$ cat src/rtl/mdu_issue_queue_if.sv
// Request, result and MDU start/busy signals of mdu_issue_queue.
// The slave side is the queue; the master side is the pipeline plus MDU.
interface mdu_issue_queue_if;
    logic        in_valid;
    logic [3:0]  in_op;
    logic [31:0] in_a;
    logic [31:0] in_b;
    logic        in_ready;
    logic        mdu_start;
    logic [3:0]  mdu_op;
    logic [31:0] mdu_a;
    logic [31:0] mdu_b;
    logic        mdu_busy;
    logic [31:0] mdu_out;
    logic        res_valid;
    logic [31:0] res_data;
    logic        res_ready;
    logic        idle;
    logic        err;

    modport slave (
        input  in_valid, in_op, in_a, in_b, mdu_busy, mdu_out, res_ready,
        output in_ready, mdu_start, mdu_op, mdu_a, mdu_b, res_valid, res_data, idle, err
    );

    modport master (
        output in_valid, in_op, in_a, in_b, mdu_busy, mdu_out, res_ready,
        input  in_ready, mdu_start, mdu_op, mdu_a, mdu_b, res_valid, res_data, idle, err
    );
endinterface

$ cat src/rtl/mdu_issue_queue.sv
// FIFO of multiply/divide-class ops issued one at a time to the MDU.
// mfhi/mflo results are returned through a one-entry valid/ready register.
module mdu_issue_queue #(
    parameter int DEPTH = 4
) (
    input logic              clk,
    input logic              reset,
    mdu_issue_queue_if.slave bus
);
    localparam int AW = $clog2(DEPTH);

    localparam logic [3:0] OP_MULT  = 4'd1;
    localparam logic [3:0] OP_MULTU = 4'd2;
    localparam logic [3:0] OP_DIV   = 4'd3;
    localparam logic [3:0] OP_DIVU  = 4'd4;
    localparam logic [3:0] OP_MFHI  = 4'd5;
    localparam logic [3:0] OP_MFLO  = 4'd6;
    localparam logic [3:0] OP_MTHI  = 4'd7;
    localparam logic [3:0] OP_MTLO  = 4'd8;

    typedef enum logic [1:0] {IDLE, CHK, RUN} state_t;

    logic [3:0]  q_op [DEPTH];
    logic [31:0] q_a  [DEPTH];
    logic [31:0] q_b  [DEPTH];
    logic [AW:0] wr_ptr, rd_ptr;
    logic        empty, full, push, pop;

    state_t      state, state_nxt;
    logic        start, res_load, chk_fail, err_q;
    logic [3:0]  op_o;
    logic [31:0] a_o, b_o;
    logic [3:0]  head_op;
    logic [31:0] head_a, head_b;
    logic        res_valid_q;
    logic [31:0] res_data_q;

    // Extra pointer bit distinguishes full from empty when the indices match.
    assign empty   = (wr_ptr == rd_ptr);
    assign full    = (wr_ptr[AW-1:0] == rd_ptr[AW-1:0]) && (wr_ptr[AW] != rd_ptr[AW]);
    assign push    = bus.in_valid && !full;
    assign head_op = q_op[rd_ptr[AW-1:0]];
    assign head_a  = q_a[rd_ptr[AW-1:0]];
    assign head_b  = q_b[rd_ptr[AW-1:0]];

    always_ff @(posedge clk) begin
        if (reset) begin
            wr_ptr <= '0;
            rd_ptr <= '0;
        end else begin
            if (push) wr_ptr <= wr_ptr + (AW+1)'(1);
            if (pop)  rd_ptr <= rd_ptr + (AW+1)'(1);
        end
    end

    always_ff @(posedge clk) begin
        if (push) begin
            q_op[wr_ptr[AW-1:0]] <= bus.in_op;
            q_a[wr_ptr[AW-1:0]]  <= bus.in_a;
            q_b[wr_ptr[AW-1:0]]  <= bus.in_b;
        end
    end

    always_ff @(posedge clk) begin
        if (reset) begin
            state <= IDLE;
            err_q <= 1'b0;
        end else begin
            state <= state_nxt;
            if (chk_fail) err_q <= 1'b1;
        end
    end

    // RUN with busy low behaves exactly like IDLE, so both share the issue decode.
    always_comb begin
        state_nxt = state;
        pop       = 1'b0;
        res_load  = 1'b0;
        start     = 1'b0;
        chk_fail  = 1'b0;
        op_o      = 4'd0;
        a_o       = 32'd0;
        b_o       = 32'd0;
        case (state)
            CHK: begin
                if (bus.mdu_busy) begin
                    state_nxt = RUN;
                end else begin
                    chk_fail  = 1'b1;
                    state_nxt = IDLE;
                end
            end
            IDLE, RUN: begin
                if (!bus.mdu_busy) begin
                    state_nxt = IDLE;
                    if (!empty) begin
                        case (head_op)
                            OP_MULT, OP_MULTU, OP_DIV, OP_DIVU: begin
                                start     = 1'b1;
                                op_o      = head_op;
                                a_o       = head_a;
                                b_o       = head_b;
                                pop       = 1'b1;
                                state_nxt = CHK;
                            end
                            OP_MTHI, OP_MTLO: begin
                                op_o = head_op;
                                a_o  = head_a;
                                b_o  = head_b;
                                pop  = 1'b1;
                            end
                            OP_MFHI, OP_MFLO: begin
                                // A read only issues if its result has somewhere to land.
                                if (!res_valid_q || bus.res_ready) begin
                                    op_o     = head_op;
                                    a_o      = head_a;
                                    b_o      = head_b;
                                    pop      = 1'b1;
                                    res_load = 1'b1;
                                end
                            end
                            default: pop = 1'b1;
                        endcase
                    end
                end
            end
            default: state_nxt = IDLE;
        endcase
    end

    always_ff @(posedge clk) begin
        if (reset) begin
            res_valid_q <= 1'b0;
            res_data_q  <= 32'd0;
        end else if (res_load) begin
            res_valid_q <= 1'b1;
            res_data_q  <= bus.mdu_out;
        end else if (res_valid_q && bus.res_ready) begin
            res_valid_q <= 1'b0;
        end
    end

    assign bus.in_ready  = !full;
    assign bus.mdu_start = start;
    assign bus.mdu_op    = op_o;
    assign bus.mdu_a     = a_o;
    assign bus.mdu_b     = b_o;
    assign bus.res_valid = res_valid_q;
    assign bus.res_data  = res_data_q;
    assign bus.idle      = empty && (state == IDLE) && !bus.mdu_busy;
    // A missing busy is flagged already in the CHK cycle, then held sticky.
    assign bus.err       = err_q | chk_fail;
endmodule

$ cat src/flat_wrapper.sv
// flat-port wrapper written by rule: the top's interface ports become plain ports
module mdu_issue_queue_flat 
#(
    parameter int DEPTH = 4
)
  (clk, reset, bus_in_valid, bus_in_op, bus_in_a, bus_in_b, bus_mdu_busy, bus_mdu_out, bus_res_ready, bus_in_ready, bus_mdu_start, bus_mdu_op, bus_mdu_a, bus_mdu_b, bus_res_valid, bus_res_data, bus_idle, bus_err);
  mdu_issue_queue_if bus_i ();
  input logic clk;
  input logic reset;
  input wire logic [$bits(bus_i.in_valid)-1:0] bus_in_valid;
  input wire logic [$bits(bus_i.in_op)-1:0] bus_in_op;
  input wire logic [$bits(bus_i.in_a)-1:0] bus_in_a;
  input wire logic [$bits(bus_i.in_b)-1:0] bus_in_b;
  input wire logic [$bits(bus_i.mdu_busy)-1:0] bus_mdu_busy;
  input wire logic [$bits(bus_i.mdu_out)-1:0] bus_mdu_out;
  input wire logic [$bits(bus_i.res_ready)-1:0] bus_res_ready;
  output wire logic [$bits(bus_i.in_ready)-1:0] bus_in_ready;
  output wire logic [$bits(bus_i.mdu_start)-1:0] bus_mdu_start;
  output wire logic [$bits(bus_i.mdu_op)-1:0] bus_mdu_op;
  output wire logic [$bits(bus_i.mdu_a)-1:0] bus_mdu_a;
  output wire logic [$bits(bus_i.mdu_b)-1:0] bus_mdu_b;
  output wire logic [$bits(bus_i.res_valid)-1:0] bus_res_valid;
  output wire logic [$bits(bus_i.res_data)-1:0] bus_res_data;
  output wire logic [$bits(bus_i.idle)-1:0] bus_idle;
  output wire logic [$bits(bus_i.err)-1:0] bus_err;
  assign bus_i.in_valid = bus_in_valid;
  assign bus_i.in_op = bus_in_op;
  assign bus_i.in_a = bus_in_a;
  assign bus_i.in_b = bus_in_b;
  assign bus_i.mdu_busy = bus_mdu_busy;
  assign bus_i.mdu_out = bus_mdu_out;
  assign bus_i.res_ready = bus_res_ready;
  assign bus_in_ready = bus_i.in_ready;
  assign bus_mdu_start = bus_i.mdu_start;
  assign bus_mdu_op = bus_i.mdu_op;
  assign bus_mdu_a = bus_i.mdu_a;
  assign bus_mdu_b = bus_i.mdu_b;
  assign bus_res_valid = bus_i.res_valid;
  assign bus_res_data = bus_i.res_data;
  assign bus_idle = bus_i.idle;
  assign bus_err = bus_i.err;
  mdu_issue_queue #(.DEPTH(DEPTH)) u_core (.clk(clk), .reset(reset), .bus(bus_i));
endmodule
$ cat config.mk
export PLATFORM = ihp-sg13g2
export DESIGN_NAME = mdu_issue_queue_flat
export DESIGN_NICKNAME = d
export VERILOG_FILES = /design/src/rtl/mdu_issue_queue_if.sv /design/src/rtl/mdu_issue_queue.sv /design/src/flat_wrapper.sv
export SDC_FILE = /design/constraint.sdc
export NUM_CORES = 1
export LEC_CHECK = 0
export ABC_AREA = 1
export BUFFER_PORTS_ARGS = -buffer_cell sg13g2_buf_4
export CORE_MARGIN = 20
export CORE_UTILIZATION = 58
export DETAILED_ROUTE_END_ITERATION = 8
export PLACE_DENSITY = 0.85
export SETUP_SLACK_MARGIN = 0.05
export SLEW_MARGIN = 20
export SYNTH_ARGS = -nofsm -noshare
export SYNTH_HDL_FRONTEND = slang
export SYNTH_SLANG_ARGS = --single-unit
$ cat constraint.sdc
create_clock -name clk -period 1.5 [get_ports clk]
set_input_delay 0.075 -clock clk [delete_from_list [all_inputs] [get_ports clk]]
set_output_delay 0.075 -clock clk [all_outputs]
set_load 0.01 [all_outputs]
### After elaboration in Yosys (flattened, before gate mapping)

Memory sizes are Yosys's and may differ from the RTL's. A register that Yosys moved wholly into a read port is not among the register bits.
Cells that the tools add are included.

| storage, ports and cells | value |
|---|---|
| bits in registers | 42 |
| RAM bits | 272 |
| input bits | 105 |
| output and inout port bits | 105 |
| word-level logic and storage cells | 86 |
| memories | 3 |

| cells by class | value |
|---|---|
| add/sub/neg operators | 2 |
| equal/unequal tests | 14 |
| mux-type cells | 45 |
| bitwise logic cells | 1 |
| reduce and logical (&&, ||, !) cells | 15 |

Memories:

| memory | words | width | rd ports | clocked after memory_dff | write ports | RTL line | text |
|---|---|---|---|---|---|---|---|
| u_core.q_a | 4 | 32 | 1 | 1 | 1 | mdu_issue_queue.sv:24 | `logic [31:0] q_a [DEPTH];` |
| u_core.q_b | 4 | 32 | 1 | 1 | 1 | mdu_issue_queue.sv:25 | `logic [31:0] q_b [DEPTH];` |
| u_core.q_op | 4 | 4 | 1 | 1 | 1 | mdu_issue_queue.sv:23 | `logic [3:0] q_op [DEPTH];` |

Operators with widths:

| operator | number |
|---|---|
| 32-bit 2-to-1 mux | 8 |
| 32-bit case mux with 2 select lines | 2 |
| 1-bit 2-to-1 mux | 20 |
| 2-bit 2-to-1 mux | 9 |
| 4-bit by 3-bit == test with 1-bit output (second input constant) | 4 |
| 4-bit 2-to-1 mux | 4 |
| 4-bit by 2-bit == test with 1-bit output (second input constant) | 2 |
| 4-bit case mux with 2 select lines | 1 |
| 3-bit by 1-bit adder with 3-bit output (second input constant) | 2 |
| 6-bit OR reduction | 1 |
| 1-bit logical AND | 5 |
| 4-bit by 1-bit == test with 1-bit output (second input constant) | 1 |
| 4-bit == test (second input constant) | 1 |
| 2-bit case mux with 2 select lines | 1 |
| 2-bit OR reduction | 2 |
| 4-bit OR reduction | 1 |
| 3-bit == test | 1 |
| 1-bit zero test | 3 |
| 2-bit by 1-bit == test with 1-bit output (second input constant) | 1 |
| 2-bit == test | 1 |
| 2-bit == test (second input constant) | 1 |
| 2-bit zero test | 1 |
| 2-bit inequality test (second input constant) | 1 |
| 2-bit nonzero test | 1 |
| 3 further kinds | 3 |

### Depth between registers and ports, before layout

Gate-level depths: netlist (run 1).

| depth | value |
|---|---|
| depth in word-level cells | 9 |
| gate-level depth with buffers | 13 |
| mapped depth without buffers | 11 |

### Worst setup path after synthesis (run 1)

OpenSTA, ideal clock, no wires.

| timing path | value |
|---|---|
| path kind | register to output |
| from | register with a tool-made name |
| to | output port bus_mdu_a[22] |
| arrival | 1.183 ns |
| data required time | 1.425 ns |
| setup slack | 0.242 ns |
| stages on the path, launching flop included | 14 |
| buffers on the path | 3 |
| cells stage by stage | dfrbpq_1 -> buf_8 -> nand2_2 -> nand2_1 -> nor2b_1 -> nor2_2 -> nand2_2 -> nor2_2 -> nand3_1 -> nand2_2 -> nor2_2 -> buf_16 -> buf_16 -> nor2b_2 |

RTL lines:

| what | RTL line | text |
|---|---|---|
| to (decl) | flat_wrapper.sv:20 | `output wire logic [$bits(bus_i.mdu_a)-1:0] bus_mdu_a;` |

==> impl_metrics.toml, run 1 <==
[clock_network]
clkTransAtPathRegs_ns = 0.03
htreeDepth = 3
cts_buffer_depth = 3
numCtsBuffers = 49
root_buffer = "buf_8"
cts_sinks = 316
cts_tree = "done"
worstSkewPairLatency_ns = 0.31

[yosys]
ys_warn_count = 1
syn_area_um2 = 27500
syn_area_per_cell_um2 = 15.9
ys_seq_area_share_pct = 56.3
yosysTopAreaCellShare_pct = 56.3
yosys_register_bits = 316
synth_area_leader_cell = "dfrbpq_1"
ys_types = 27
syn_inst = 1726
netlist_top_cells_area = "dfrbpq_1 (56%), nand2_1 (11%), o21ai_1 (6.8%)"

[sta]
rsz0062_at_grt = "yes"
fin_ws_ns = -0.446
relSlewSlack_pct = 90.9
whs_ns = 0.0238
finClkSkew_ns = 0.00887
fin_crit_sh_pct = 130
fmaxAchievable_mhz = 514
drv_fanout = 0
finalMaxSlewViolations = 0
fin_tns_setup_ns = -35.32
fin_crit_ns = 1.95
hold_viol = 0
worst_pin_slew_ns = 0.228
setup_viol = 212

[worst_setup_path]
crit_fanout = 8
crit_family = "simple AND/OR/NAND/NOR gates"
endpoint_kind = "output port"
crit_chain = "inv_4 > buf_16 > nand2_2 > nor2b_2 > nor2_2 > xnor2_1 > nand3_1 > nand2_2 > nor2_2 > buf_8 > buf_2 > nor2b_2 > buf_8"
crit_buf_inv = 5
worst_ep_arrival_time_ns = 1.87
crit_required_ns = 1.42
cp_slowest_cell = "dfrbpq_2"
rrSetupSlack_ns = -0.20
critPathMaxStageDelay_ns = 0.23
crit_type = "reg2out"
crit_path_start_kind = "flip-flop"

[detailed_routing]
drc = 0
drtAntennaViolNets = 0
dr.pass1.iters = 5
viasPerCell = 6.27
drtIter0Drc = 1567
routed_wl_um = 79200
wire_per_inst_um = 31.1
vias = 16000

[flow_run]
max_cap_viol_count = 0

[finish]
seq_area_um2 = 15500
nNetsFinal = 2654
final_common_cell = "nand2_1"
multi_input_area_um2 = 10600
drive_gt1_share_pct = 26.6
area_growth_syn_to_layout_pct = 52.2
fill_cells = 1086
layout_common_cells = "nand2_1 (355), tiehi (316), dfrbpq_1 (308), o21ai_1 (206), buf_4 (191)"
layoutNonFillerInstCount = 2548
diodes = 0

[die]
dieWidth_um = 258
io_pins = 210
nWellTaps = 0
core_area_um2 = 46000
die-height_um = 258
start_util_pct = 59.7
die_area_um2 = 66400
fp-row-count = 56

[status]
status = "complete, but fails checks"
violations = "negative setup slack"

[worst_hold_path]
hold_path_class = "in2reg"
min_from = "bus_in_a[7]"

[global_route]
antenna_found_initial = 0
grt_max_degree = 9
grt_pass1_wl_um = 93800
grt_overflow = 0
first_global_vias = 13800
track_usage_pct = 11.8

[placed_design]
io_buffers = 209
hpwlAfterDp_um = 44100
gp_congestion = 0.515
placedCellCount = 2345

[pwr]
power_leakage_nw = 782
powerDensity_nw_per_um2 = 672
ir_drop_uv = 18400
## Yosys cell counts
master and count:
nand3_1 48, nor2_2 5, buf_8 9, inv_1 111, inv_2 1, tiehi 1, nand3b_1 1, nand2_2 6
nand2_1 405, inv_8 1, buf_4 16, o21ai_1 206, buf_2 42, nor2b_1 32, a22oi_1 64, nor4_1 1
nor2_1 145, dfrbpq_1 316, a21oi_1 204, nor3_1 3, nand2b_1 2, nor2b_2 40, buf_1 54, inv_4 2
xor2_1 1, xnor2_1 5, buf_16 5
## worst min-delay path, delay by kind of cell
kind / cells / cell delay [ns]
buffers and inverters: 2 / 0.15
AO/OA/AOI/OAI: 1 / 0.07
## layer usage
metal	wire [µm]	GRT usage, %	share of wire (%)
Metal2	41400	31.1	52
Metal3	29400	17.2	37
Metal4	8350	0.295	11
Metal5	49	0	0.062
## final timing paths
| path | to | cells past startpoint |
|---|---|---|
| min reg2reg | u_core.q_b[0][14] | 2 |
| max | bus_mdu_a[7] | 13 |
| min | u_core.q_a[2][7] | 3 |
| max reg2reg | u_core.bus.res_data[3] | 14 |
## timing repair
item                                    CTS  global route
endpoints found under the hold margin   141             3
gates resized for setup                 127           462
hold buffers                             56             2
setup buffers                            15            86
endpoints found under the setup margin  117           324
pin swaps                                12            63
## stage by stage
step	instance area, µm²	power [W]	setup WS, ns	util (%)
2_1_floorplan	29800	0.0176	0.242	-
3_3_place_gp	33400	0.0189	-0.00167	72.5
3_5_place_dp	33400	0.0192	-0.0734	72.5
4_1_cts	37100	0.0264	-0.237	80.7
5_1_grt	41800	0.0289	-0.524	90.9
6_report	41800	0.0281	-0.446	90.9
## cells by family (layout without fill, tap and decap cells)
family,after synthesis,after routing,share of synthesized area [%]
DFF,316,316,56.3
xor gates and xnor gates,6,6,0.317
AOI/OAI and AO/OA,474,474,16.1
other,1,316,0.0264
buffers and inverters,241,748,7.62
and+or+nand+nor,688,688,19.7
## layout make-up
| class | count | share of cell area, % |
|---|---|---|
| Inverter | 115 | 1.63 |
| Clock buffer | 49 | 4.84 |
| Multi-Input combinational cell | 1168 | 25.3 |
| Clock inverter | 1 | 0.0260 |
| Timing Repair Buffer | 583 | 25.7 |
| Tie cell | 316 | 5.48 |
| Sequential cell | 316 | 37.0 |
## sequential cells by signal, summed over array words and instances (netlist names), named ones only
register / count
u_core.bus.res_data: 32
u_core.bus.res_valid: 1
u_core.err_q: 1
u_core.q_a: 128
u_core.q_b: 128
u_core.q_op: 16
u_core.rd_ptr: 3
u_core.state: 2
u_core.wr_ptr: 3
## power by group
part | switching [W] | total [W] | internal, W
logic | 0.00303 | 0.00620 | 0.00317
registers | 0.000927 | 0.0151 | 0.0142
clock network | 0.00252 | 0.00683 | 0.00431
(Power assumes the default switching activity.)
==> run 2, diff against run 1 <==
Settings changed: CELL_PAD_IN_SITES_DETAIL_PLACEMENT set to 1, CELL_PAD_IN_SITES_GLOBAL_PLACEMENT set to 1, CORE_UTILIZATION 58 to 46.
==> run 2 against run 1 <==
  * Highest routed layer is now Metal4
  * Routed wire length down 16%
  * Critical endpoint is now bus_mdu_a[9]
  * Register-to-register slack worse by 0.14 ns
  * The run still ends with negative setup slack unresolved
  * Critical path type unchanged
  * Sequential share of layout area up 4.8 points
  * Fmax up 3.4%
==> impl_metrics.toml, run 2 (synthesis gave the netlist of run 1 again) <==
[detailed_routing]
wl_metal4_um = 1000
drc = 0
wire_per_inst_um = 26.8
dr.pass1.iters = 4
routed_wl_um = 66400
drtIter0Drc = 640
drtAntennaViolNets = 0
viasPerCell = 5.45
vias = 13500
topRoutingLayerUsed = "Metal4"
wl_metal2_um = 38700
wl_metal3_um = 26700

[worst_setup_path]
cp_slowest_cell = "dfrbpq_2"
crit_path_start_kind = "flip-flop"
crit_type = "reg2out"
crit_chain = "buf_2 > nand2_1 > nand3_1 > buf_2 > inv_1 > nor2_2 > nor2_1 > nand3_1 > nand2_2 > nor2_2 > buf_8 > buf_2 > nor2b_1 > buf_4"
critPathMaxStageDelay_ns = 0.21
crit_family = "simple AND/OR/NAND/NOR gates"
cpMostUsedCell = "buf_2"
rr_worst_depth = 18
crit_buf_inv = 6
crit_fanout = 8
path_depth = 14
crit_required_ns = 1.42
endpoint_kind = "output port"
worst_ep_arrival_time_ns = 1.81

[global_route]
antenna_found_initial = 0
first_global_vias = 14500
grt_pass1_wl_um = 102000
grt_overflow = 0
track_usage_pct = 10.5
grt_max_degree = 9

[clock_network]
cts_tree = "done"
cts_buffer_depth = 3
cts_sinks = 316
numCtsBuffers = 49
root_buffer = "buf_8"
worstSkewPairLatency_ns = 0.31
clkTransAtPathRegs_ns = 0.03
htreeDepth = 3

[sta]
whs_ns = 0.0219
finClkSkew_ns = 0.0101
setup_viol = 102
fin_crit_ns = 1.88
fin_crit_sh_pct = 125
fin_tns_setup_ns = -25.78
relSlewSlack_pct = 90.7
drv_fanout = 0
hold_viol = 0
worst_pin_slew_ns = 0.233
rsz0062_at_grt = "yes"
fin_ws_ns = -0.382
finalMaxSlewViolations = 0
fmaxAchievable_mhz = 531

[worst_hold_path]
hold_path_class = "in2reg"
min_from = "bus_in_a[5]"
hold_path_depth = 3

[pwr]
ir_drop_uv = 14400
p_switching_w = 0.00575
clockPowerShare_pct = 25.4
swShare_pct = 21.6
seq_power_share_pct = 56.1
power_leakage_nw = 1320
combPwrFrac_pct = 18.5
power_w = 0.0266
powerDensity_nw_per_um2 = 719
internal_power_w = 0.0209

[status]
violations = "negative setup slack"
status = "complete, but fails checks"

[flow_run]
max_cap_viol_count = 0

[finish]
drive_gt1_share_pct = 19.2
fin_area_um2 = 37100
nNetsFinal = 2580
layout_common_cells = "nand2_1 (389), tiehi (316), dfrbpq_1 (311), buf_4 (220), o21ai_1 (206)"
area_growth_syn_to_layout_pct = 34.7
final_common_cell = "nand2_1"
diodes = 0

[die]
nWellTaps = 0
dieWidth_um = 285
start_util_pct = 47.3
die_area_um2 = 80900
core_area_um2 = 58200
io_pins = 210
fp-row-count = 63
die-height_um = 285

[placed_design]
gp_congestion = 0.537
dpl_cell_area_um2 = 33500
io_buffers = 209
preCtsSetupSlack_ns = -0.0923
hpwlAfterDp_um = 48700
run 2: changes by cell type in the layout (fill, tap and decap cells not counted), sizes merged:
cell,previous run,this run
buf,574,515
dlygate4sd3,58,43
run 2: power by group through the flow:
stage	clock (W)	combinational, W	sequential, W
2_1_floorplan	0	0.00288	0.0147
5_1_grt	0.00712	0.00545	0.0151
3_3_place_gp	0	0.00410	0.0149
3_5_place_dp	0	0.00431	0.0150
4_1_cts	0.00682	0.00479	0.0149
6_report	0.00677	0.00493	0.0149
run 2: area by class of cell:
type / instances / area, µm²
multi-input cells: 1168 / 10100
fillers: 3855 / 21100
clock buffers: 49 / 2030
inverters: 115 / 660
tie cells: 316 / 2290
repair buffers: 509 / 6460
clock inverters: 1 / 10.9
flip-flops and latches: 316 / 15500
run 2: tightest hold or removal path, cell delays in order:
cell and delay [ns]:
buf_4 0.06, inv_1 0.08, o21ai_1 0.08
run 2: repair_timing:
| item | 4_1_cts | 5_1_grt |
|---|---|---|
| hold buffers | 41 | 2 |
| endpoints found under the hold margin | 110 | 2 |
| setup buffers | 31 | 10 |
| resized for setup | 90 | 34 |
| pin swaps | 18 | 14 |
| cloned | 0 | 0 |
| setup endpoints to repair | 123 | 222 |
run 2: worst paths after layout:
kind	slack (ns)	to
worst max-delay path	-0.38	bus_mdu_a[9]
worst min-delay path	0.02	u_core.q_a[1][5]
worst max register to register	-0.34	flip-flop
worst min register to register	0.29	u_core.q_a[0][10]
run 2: layer usage:
layer	vias up	track usage, %
Metal1	7079	-
Metal2	6234	28.1
Metal3	178	15.3
Metal4	0	0.0534
Metal5	-	0
run 2: through the flow:
step	util, %	std cells
CTS	63.3	2462
finish	63.7	2474
global route	63.7	2474
global placement	57.5	2343
floorplan	-	2041
detailed placement	57.5	2344
==> run 3, diff against run 2 <==
Settings changed: CELL_PAD_IN_SITES_DETAIL_PLACEMENT 1 to 0, TNS_END_PERCENT set to 50.
==> run 3 against run 2 <==
  * Largest power group unchanged
  * Critical endpoint is now bus_mdu_a[8]
  * Clock power decreased by 0.9%
  * Core utilization up 0.90 points
  * Sequential share of layout area down 0.60 points
  * Power decreased by 0.83%
  * Routed wire length is 14% lower
  * Global-route usage fell by 1.5 points
  * Clock-buffer cell count stayed put
  * Worst setup slack improved by 0.11 ns
  * Design area increased by 1.4%
  * Sequential cell count did not move
  * The flow still finishes with violations (negative setup slack)
  * Non-clock buffer count is 7 higher
  * Combinational power decreased by 2%
==> impl_metrics.toml, run 3 (synthesis gave the netlist of run 1 again) <==
[die]
io_pins = 210
nWellTaps = 0
start_util_pct = 47.3
die-height_um = 285
die_area_um2 = 80900
core_area_um2 = 58200
dieWidth_um = 285
fp-row-count = 63

[worst_setup_path]
crit_type = "reg2out"
rrSetupSlack_ns = 0.07
cpMostUsedCell = "buf_8"
crit_chain = "inv_4 > buf_8 > nand2_2 > nor2b_2 > nor2_2 > buf_1 > nand2_2 > nand3_1 > nand2_2 > nor2_2 > buf_8 > buf_8 > nor2b_2 > buf_8"
crit_path_start_kind = "flip-flop"
crit_fanout = 8
worst_ep_arrival_time_ns = 1.70
cp_slowest_cell = "dfrbpq_2"
critPathMaxStageDelay_ns = 0.20
endpoint_kind = "output port"
crit_required_ns = 1.42

[pwr]
power_leakage_nw = 1580
ir_drop_uv = 66700
powerDensity_nw_per_um2 = 703
power_w = 0.0264

[placed_design]
gp_congestion = 0.537
io_buffers = 209
hpwlAfterDp_um = 43900
dpl_cell_area_um2 = 33500

[global_route]
grt_max_degree = 9
track_usage_pct = 9.04
antenna_found_initial = 0
grt_pass1_wl_um = 88500
grt_overflow = 0
first_global_vias = 13700

[detailed_routing]
wl_metal2_um = 30900
drtAntennaViolNets = 0
topRoutingLayerUsed = "Metal4"
routed_wl_um = 56900
viasPerCell = 5.28
wl_metal4_um = 977
dr.pass1.iters = 4
drtIter0Drc = 575
wl_metal3_um = 25000
drc = 0
vias = 13100
wire_per_inst_um = 22.9

[clock_network]
htreeDepth = 3
root_buffer = "buf_8"
worstSkewPairLatency_ns = 0.31
cts_tree = "done"
numCtsBuffers = 49
clkTransAtPathRegs_ns = 0.02
cts_buffer_depth = 3
cts_sinks = 316

[finish]
fin_area_um2 = 37600
final_common_cell = "nand2_1"
nNetsFinal = 2587
drive_gt1_share_pct = 19.8
multi_input_area_um2 = 10200
seq_area_um2 = 15500
fill_cells = 2911
diodes = 0
area_growth_syn_to_layout_pct = 36.6
layout_common_cells = "nand2_1 (395), tiehi (316), dfrbpq_1 (314), buf_4 (216), o21ai_1 (206)"

[sta]
fin_crit_ns = 1.77
drv_fanout = 0
fin_crit_sh_pct = 118
relSlewSlack_pct = 91.5
finClkSkew_ns = 0.0102
setup_viol = 67
rsz0062_at_grt = "yes"
fmaxAchievable_mhz = 564
hold_viol = 0
fin_ws_ns = -0.272
finalMaxSlewViolations = 0
worst_pin_slew_ns = 0.213

[worst_hold_path]
hold_path_class = "in2reg"

[flow_run]
max_cap_viol_count = 0

[status]
status = "complete, but fails checks"
violations = "negative setup slack"
run 3: path summary, 6_finish.rpt:
| check | from | cells after the start | to |
|---|---|---|---|
| hold / removal | bus_in_a[31] | 3 | u_core.q_a[3][31] |
| setup reg to reg | flip-flop | 15 | u_core.bus.res_data[15] |
| hold reg to reg | u_core.q_a[2][11] | 2 | u_core.q_a[2][11] |
| setup / recovery | flip-flop | 14 | bus_mdu_a[8] |
run 3: area by class of cell:
class	count	area share, %
clock buffers	49	5.39
clock inverters	1	0.0290
inverters	115	1.83
multi-input cells	1168	27.0
flip-flops and latches	316	41.2
tie cells	316	6.10
repair buffers	516	18.4
run 3: power breakdown:
group          switching [W]  internal, W
Clock                0.00240      0.00431
Combinational        0.00232      0.00250
Sequential          0.000732       0.0141
Total                0.00545       0.0210
run 3: critical path, delay by kind of cell, from the launching register on:
kind	cells	cell delay (ns)
flops	1	0.20
buf+inv	6	0.55
simple gates	8	0.62
run 3: metrics by stage:
stage | cells | utilization, % | hold WS (ns) | TNS, ns | worst slack [ns]
after floorplan | 2041 | - | 0.191 | 0 | 0.242
after global placement | 2343 | 57.5 | 0.277 | -0.132 | -0.0132
after detailed placement | 2344 | 57.5 | 0.281 | -1.40 | -0.0633
after CTS | 2464 | 63.4 | 0.0000586 | -16.00 | -0.274
after global routing | 2481 | 64.6 | 0.00152 | -27.60 | -0.440
final | 2481 | 64.6 | 0.0203 | -16.10 | -0.272
run 3: timing repair:
item,CTS,global route
hold buffers,63,2
pin swaps,12,34
setup buffers,7,17
setup endpoints to repair,104,233
endpoints found under the hold margin,156,2
gates resized for setup,57,102
run 3: routing by layer:
layer | up-vias | GRT usage (%)
Metal1 | 7101 | -
Metal5 | - | 0
Metal3 | 156 | 14.6
Metal2 | 5833 | 22.4
Metal4 | 0 | 0.0427
